--- config.mk ---
export PLATFORM = ihp-sg13g2
export DESIGN_NAME = ifetch_unit
export DESIGN_NICKNAME = d
export VERILOG_FILES = /design/src/rtl/ifetch_pkg.sv /design/src/rtl/ifetch_fifo.sv /design/src/rtl/ifetch_unit.sv
export SDC_FILE = /design/constraint.sdc
export NUM_CORES = 1
export LEC_CHECK = 0
export ABC_AREA = 1
export ABC_CLOCK_PERIOD_IN_PS = 3300
export BUFFER_PORTS_ARGS = -buffer_cell sg13g2_buf_2
export CAP_MARGIN = 25
export CORE_ASPECT_RATIO = 1.1
export CORE_MARGIN = 20
export CORE_UTILIZATION = 30
export DETAILED_ROUTE_END_ITERATION = 10
export PLACE_DENSITY_LB_ADDON = 0.3
export SKIP_CTS_REPAIR_TIMING = 1
export SLEW_MARGIN = 20
export SYNTH_ARGS = -nofsm -noshare
export SYNTH_HDL_FRONTEND = slang
export SYNTH_SLANG_ARGS = --single-unit
--- constraint.sdc ---
create_clock -name clk -period 3.3 [get_ports clk]
set_input_delay 0.66 -clock clk [delete_from_list [all_inputs] [get_ports clk]]
set_output_delay 0.66 -clock clk [all_outputs]
set_load 0.01 [all_outputs]
--- src/rtl/ifetch_pkg.sv ---
// Shared constants, entry type and sizing helper for the instruction fetch front end.
package ifetch_pkg;

    localparam logic [31:0] INST_NOP         = 32'h0000_0013;
    localparam logic [31:0] RESET_PC_DEFAULT = 32'h0000_0000;
    localparam logic [31:0] PC_INC           = 32'd4;

    typedef struct packed {
        logic [31:0] inst;
        logic [31:0] pc;
    } fetch_entry_t;

    // Width of a counter that must be able to hold the value DEPTH itself.
    function automatic int clog2p1(input int depth);
        return $clog2(depth) + 1;
    endfunction

endpackage

--- src/rtl/ifetch_fifo.sv ---
// Small synchronous FIFO holding fetched {inst, pc} entries; head is visible combinationally.
module ifetch_fifo
    import ifetch_pkg::*;
#(
    parameter int DEPTH = 4,
    parameter int WIDTH = 64,
    localparam int CW   = clog2p1(DEPTH)
) (
    input  logic             clk,
    input  logic             rst,
    input  logic             push,
    input  logic [WIDTH-1:0] push_data,
    input  logic             pop,
    input  logic             flush,
    output logic [WIDTH-1:0] head,
    output logic             full,
    output logic             empty,
    output logic [CW-1:0]    count
);

    localparam int AW = $clog2(DEPTH);

    logic [WIDTH-1:0] mem [DEPTH];
    logic [AW-1:0]    wr_ptr_reg;
    logic [AW-1:0]    rd_ptr_reg;
    logic [CW-1:0]    count_reg;
    logic [CW-1:0]    count_next;
    logic             do_push;
    logic             do_pop;

    assign full  = (count_reg == CW'(DEPTH));
    assign empty = (count_reg == '0);
    assign count = count_reg;
    assign head  = mem[rd_ptr_reg];

    // A full FIFO may still accept a push when its head leaves in the same cycle.
    assign do_push = push && (!full || pop) && !flush;
    assign do_pop  = pop && !empty && !flush;

    always_comb begin
        count_next = count_reg;
        if (flush) begin
            count_next = '0;
        end else if (do_push && !do_pop) begin
            count_next = count_reg + CW'(1);
        end else if (do_pop && !do_push) begin
            count_next = count_reg - CW'(1);
        end
    end

    always_ff @(posedge clk) begin
        if (do_push) begin
            mem[wr_ptr_reg] <= push_data;
        end
    end

    always_ff @(posedge clk or posedge rst) begin
        if (rst) begin
            wr_ptr_reg <= '0;
            rd_ptr_reg <= '0;
            count_reg  <= '0;
        end else begin
            count_reg <= count_next;
            if (flush) begin
                wr_ptr_reg <= '0;
                rd_ptr_reg <= '0;
            end else begin
                if (do_push) wr_ptr_reg <= wr_ptr_reg + AW'(1);
                if (do_pop)  rd_ptr_reg <= rd_ptr_reg + AW'(1);
            end
        end
    end

endmodule

--- src/rtl/ifetch_unit.sv ---
// Instruction fetch front end: PC generation, credit-limited memory requests, stale-response
// dropping on redirect and a response FIFO. Optional macro IFETCH_BYPASS_EN adds a same-cycle bypass.
module ifetch_unit
    import ifetch_pkg::*;
#(
    parameter logic [31:0] RESET_PC = RESET_PC_DEFAULT,
    parameter int          DEPTH    = 4
) (
    input  logic        clk,
    input  logic        rst,
    output logic        imem_req,
    output logic [31:0] imem_addr,
    input  logic        imem_gnt,
    input  logic        imem_rvalid,
    input  logic [31:0] imem_rdata,
    input  logic        redirect_valid,
    input  logic [31:0] redirect_pc,
    input  logic        stall,
    output logic        inst_valid,
    output logic [31:0] inst,
    output logic [31:0] inst_pc
);

    localparam int CW = clog2p1(DEPTH);

    logic [31:0]   fetch_pc_reg, fetch_pc_next;
    logic [31:0]   resp_pc_reg, resp_pc_next;
    logic [CW-1:0] outstanding_reg, outstanding_next;
    logic [CW-1:0] drop_reg, drop_next;

    logic          accept;
    logic          keep_rsp;
    logic [31:0]   target_pc;
    logic [CW:0]   credit_used;

    logic          fifo_push;
    logic          fifo_pop;
    logic          fifo_full;
    logic          fifo_empty;
    logic [CW-1:0] fifo_count;
    fetch_entry_t  fifo_in;
    fetch_entry_t  fifo_head;

    assign target_pc   = redirect_pc & ~32'h3;
    assign credit_used = {1'b0, outstanding_reg} + {1'b0, fifo_count};

    // Requests are gated during reset because the credit check alone would already pass.
    assign imem_req  = !rst && !redirect_valid && (credit_used < (CW+1)'(DEPTH));
    assign imem_addr = fetch_pc_reg;
    assign accept    = imem_req && imem_gnt;

    // Responses landing in a redirect cycle are stale by definition.
    assign keep_rsp  = imem_rvalid && (drop_reg == '0) && !redirect_valid;
    assign fifo_in   = '{inst: imem_rdata, pc: resp_pc_reg};
    assign fifo_pop  = !fifo_empty && !stall && !redirect_valid;

`ifdef IFETCH_BYPASS_EN
    logic bypass;

    assign bypass     = !rst && keep_rsp && fifo_empty;
    assign inst_valid = !fifo_empty || bypass;
    assign inst       = !fifo_empty ? fifo_head.inst : (bypass ? imem_rdata  : '0);
    assign inst_pc    = !fifo_empty ? fifo_head.pc   : (bypass ? resp_pc_reg : '0);
    // A bypassed word only needs buffering when the decoder is stalled.
    assign fifo_push  = keep_rsp && !(bypass && !stall);
`else
    assign inst_valid = !fifo_empty;
    assign inst       = fifo_empty ? '0 : fifo_head.inst;
    assign inst_pc    = fifo_empty ? '0 : fifo_head.pc;
    assign fifo_push  = keep_rsp;
`endif

    always_comb begin
        fetch_pc_next    = fetch_pc_reg;
        resp_pc_next     = resp_pc_reg;
        outstanding_next = outstanding_reg + CW'(accept) - CW'(imem_rvalid);
        drop_next        = drop_reg;
        if (redirect_valid) begin
            fetch_pc_next = target_pc;
            resp_pc_next  = target_pc;
            // Everything still in flight after this cycle belongs to the old path.
            drop_next     = outstanding_reg - CW'(imem_rvalid);
        end else begin
            if (accept)   fetch_pc_next = fetch_pc_reg + PC_INC;
            if (keep_rsp) resp_pc_next  = resp_pc_reg + PC_INC;
            if (imem_rvalid && (drop_reg != '0)) drop_next = drop_reg - CW'(1);
        end
    end

    always_ff @(posedge clk or posedge rst) begin
        if (rst) begin
            fetch_pc_reg    <= RESET_PC;
            resp_pc_reg     <= RESET_PC;
            outstanding_reg <= '0;
            drop_reg        <= '0;
        end else begin
            fetch_pc_reg    <= fetch_pc_next;
            resp_pc_reg     <= resp_pc_next;
            outstanding_reg <= outstanding_next;
            drop_reg        <= drop_next;
        end
    end

    ifetch_fifo #(
        .DEPTH(DEPTH),
        .WIDTH(64)
    ) u_fifo (
        .clk      (clk),
        .rst      (rst),
        .push     (fifo_push),
        .push_data(fifo_in),
        .pop      (fifo_pop),
        .flush    (redirect_valid),
        .head     (fifo_head),
        .full     (fifo_full),
        .empty    (fifo_empty),
        .count    (fifo_count)
    );

    // The credit limit guarantees a push never finds the FIFO full without a pop.
    credit_no_overflow: assert property (@(posedge clk) disable iff (rst)
        fifo_push |-> (!fifo_full || fifo_pop));

endmodule

==> summary.md <==
| Metric | Value |
|---|---|
| Worst-Skew Late Latency | `0.28 ns` |
| H-tree depth | `3` |
| First-pass GRT wire length | `90.6 mm` |
| Tapcell count | `0` |
| Mapped Area | `28400 sq um` |
| Slew Limit Headroom | `85.1%` |
| Vias post-DR | `13200` |
| Part of the Yosys area used for sequential elements | `55.3%` |
| CP Max Fanout | `6` |
| Routed Antenna Nets | `0` |
| Leakage | `3810 nW` |
| Clock-pin transition on the worst setup and hold timing paths | `0.03 ns` |
| Max reg flops | `248` |
| Initial Utilization | `30.5%` |
| Max-cap violations | `0` |
| Total gr overflow | `0` |
| WP data arrival | `3.07 ns` |
| Filler cells | `5952` |
| Pint | `9.97 mW` |
| Final Instance Area | `34900 sq um` |
| Die outline width | `334 microns` |
| GPL Wtd Cong | `0.522` |
| Syn Area/Cell | `15.4 sq um` |
| Post-DP Area | `32300 sq um` |
| Sink Count | `321` |
| Synthesized flop and latch total | `321` |
| Yosys warns | `1` |
| Share of layout cells above drive strength 1 | `9.91%` |
| Switch Pwr | `3.21 mW` |
| Proportion of power drawn by combinational gates | `21.0%` |
| Port bufs | `161` |
| Core Region | `93100 sq um` |
| Worst hold path class | `flip-flop to flip-flop` |
| IO Count | `168` |
| Compound-gate portion of the synthesized area | `18.2%` |
| GR Util All Layers | `6.24%` |
| Final hold viol count | `0` |
| Crit Path Class | `flip-flop to flip-flop` |
| Max clock buf depth | `3` |
| Req. time, crit path | `3.45 ns` |
| Worst Setup End Kind | `flip-flop` |
| Fmax | `343 MHz` |
| Switching Share | `24.3%` |
| Post-layout util | `37.5%` |
| Root Driver | `buf_16` |
| Detail Placement HPWL | `45.3 mm` |
| Wire length per cell | `24.5 microns` |
| Seq pwr share | `50.1%` |
| Ant diodes | `0` |
| Simple logic cell fraction of the synthesized area | `18.1%` |
| CTS tree | `done` |
| Top cells by area, synth | `dfrbpq_1, o21ai_1, a21oi_1` |
| Syn Inst Count | `1849` |
| XOR/XNOR Fraction of Synth Area | `1.58%` |
| Least-Margin Pin Slew | `0.372 ns` |
| Overall routed net length | `58.6 mm` |
| Total power | `13.2 mW` |
| RSZ-0062 raised after global routing | `false` |
| # rows | `84` |
| Fin Clk Skew | `0.00968 ns` |
| Crit start category | `flip-flop` |
| Pins over their fanout limit | `0` |
| Maximum VDD drop | `11.2 mV` |
| Yosys cell types | `28` |
| Tightest hold margin | `0.282 ns` |
| Synth-to-layout area growth | `22.7%` |
| Power share of the clock group | `28.9%` |
| DRC viols | `0` |
| Vias/cell | `5.52` |
| Final Slew Violations | `0` |
| Main combinational cell family by area after synthesis | `compound AO/OA/AOI/OAI gates` |
| Post-layout min period | `2.91 ns` |
| Synth area leader | `dfrbpq_1` |
| Cell with the most instances after synthesis | `dfrbpq_1` |
| Die H | `363 microns` |
| Pin count of the biggest net entering global routing | `9` |
| Outcome | `finished clean` |
| TritonCTS Buffers | `50` |
| Cell Pwr Density | `378 nW/um^2` |
| Initial antenna violation count | `0` |
| Dominant register cell in the synthesized netlist | `dfrbpq_1` |
| Total Neg Setup Slack | `0 ns` |
| Post-synth top area share | `55.3%` |
| Post-synth top cells | `dfrbpq_1, o21ai_1, nand2_1` |
| Drt pass-1 iters | `4` |
| Nets | `2454` |
| Vias in the first global route | `13800` |
| Multiplexer share of the synthesized area | `0.0638%` |
| Die area | `121000 sq um` |
| Setup violations, final | `0` |
| Initial DRC Count | `444` |
| Final worst-path cycle share | `88.3%` |
==> critical path: stages, from the launching register on <==
cell      delay [ns]
dfrbpq_1        0.24
nand3_1         0.14
nor3_1          0.19
nand4_1         0.26
nor3_2          0.17
nand4_1         0.29
nor3_2          0.17
nand4_1         0.22
nor3_1          0.24
nand4_1         0.23
nor3_1          0.24
nand3_1         0.18
xnor2_1         0.13
o21ai_1         0.08
==> metal layers <==
metal,share of wire [%],up-vias,wire (microns),GRT usage [%]
Metal5,0.020,-,12,0
Metal2,48,5862,28100,13.4
Metal4,0.96,2,561,0
Metal1,-,7205,-,-
Metal3,51,129,29900,11.7
==> cells by family after synthesis <==
family,after synthesis
flops,321
mux,1
compound gates,562
xor+xnor,31
simple gates,626
buf+inv,306
other cells,2
==> final cells by class <==
class | instances | area, sq um | share of cell area, %
Sequential cell | 321 | 15700 | 45.1
Multi-Input combinational cell | 1220 | 10800 | 30.9
Timing Repair Buffer | 365 | 2980 | 8.54
Clock buffer | 58 | 2630 | 7.54
Tie cell | 252 | 1830 | 5.24
Inverter | 174 | 947 | 2.71
Clock inverter | 1 | 5.44 | 0.0156
==> cells in the final DEF (no fill, tap or decap), drive strengths merged <==
| master | count |
|---|---|
| a21o | 1 |
| a21oi | 223 |
| a22oi | 35 |
| and2 | 1 |
| and3 | 1 |
| buf | 423 |
| dfrbpq | 321 |
| inv | 175 |
| mux2 | 1 |
| nand2 | 267 |
| nand2b | 128 |
| nand3 | 99 |
| nand3b | 6 |
| nand4 | 11 |
| nor2 | 89 |
| nor2b | 3 |
| nor3 | 20 |
| nor4 | 1 |
| o21ai | 303 |
| tiehi | 248 |
| tielo | 4 |
| xnor2 | 27 |
| xor2 | 4 |
==> through the flow <==
stage                     instances  setup slack [ns]
after global placement         2332             0.524
after floorplan                2099             0.844
after global routing           2391            0.0459
after CTS                      2391             0.412
after detailed placement       2332             0.455
final                          2391             0.386
==> path summary, 6_finish.rpt <==
kind	start	to	slack, ns	cells after the start
max in group asynchronous	rst	resp_pc_reg[26]$_DFFE_PP0P_	1.80	5
min in group asynchronous	rst	resp_pc_reg[14]$_DFFE_PP0P_	0.77	2
hold reg to reg	u_fifo.mem[1][44]$_DFFE_PP_	u_fifo.mem[1][44]$_DFFE_PP_	0.28	2
hold / removal	u_fifo.mem[1][44]$_DFFE_PP_	u_fifo.mem[1][44]$_DFFE_PP_	0.28	2
setup reg to reg	resp_pc_reg[2]$_DFFE_PP0P_	resp_pc_reg[29]$_DFFE_PP0P_	0.39	13
setup / recovery	resp_pc_reg[2]$_DFFE_PP0P_	resp_pc_reg[29]$_DFFE_PP0P_	0.39	13
==> power by group through the flow <==
stage	Combinational, mW	Sequential (mW)	Clock, mW
5_1_grt	3.16	6.67	4.02
4_1_cts	2.85	6.61	3.88
3_5_place_dp	2.83	6.65	0
6_report	2.76	6.61	3.81
3_3_place_gp	2.79	6.63	0
2_1_floorplan	1.72	6.56	0
(Power assumes the default switching activity.)
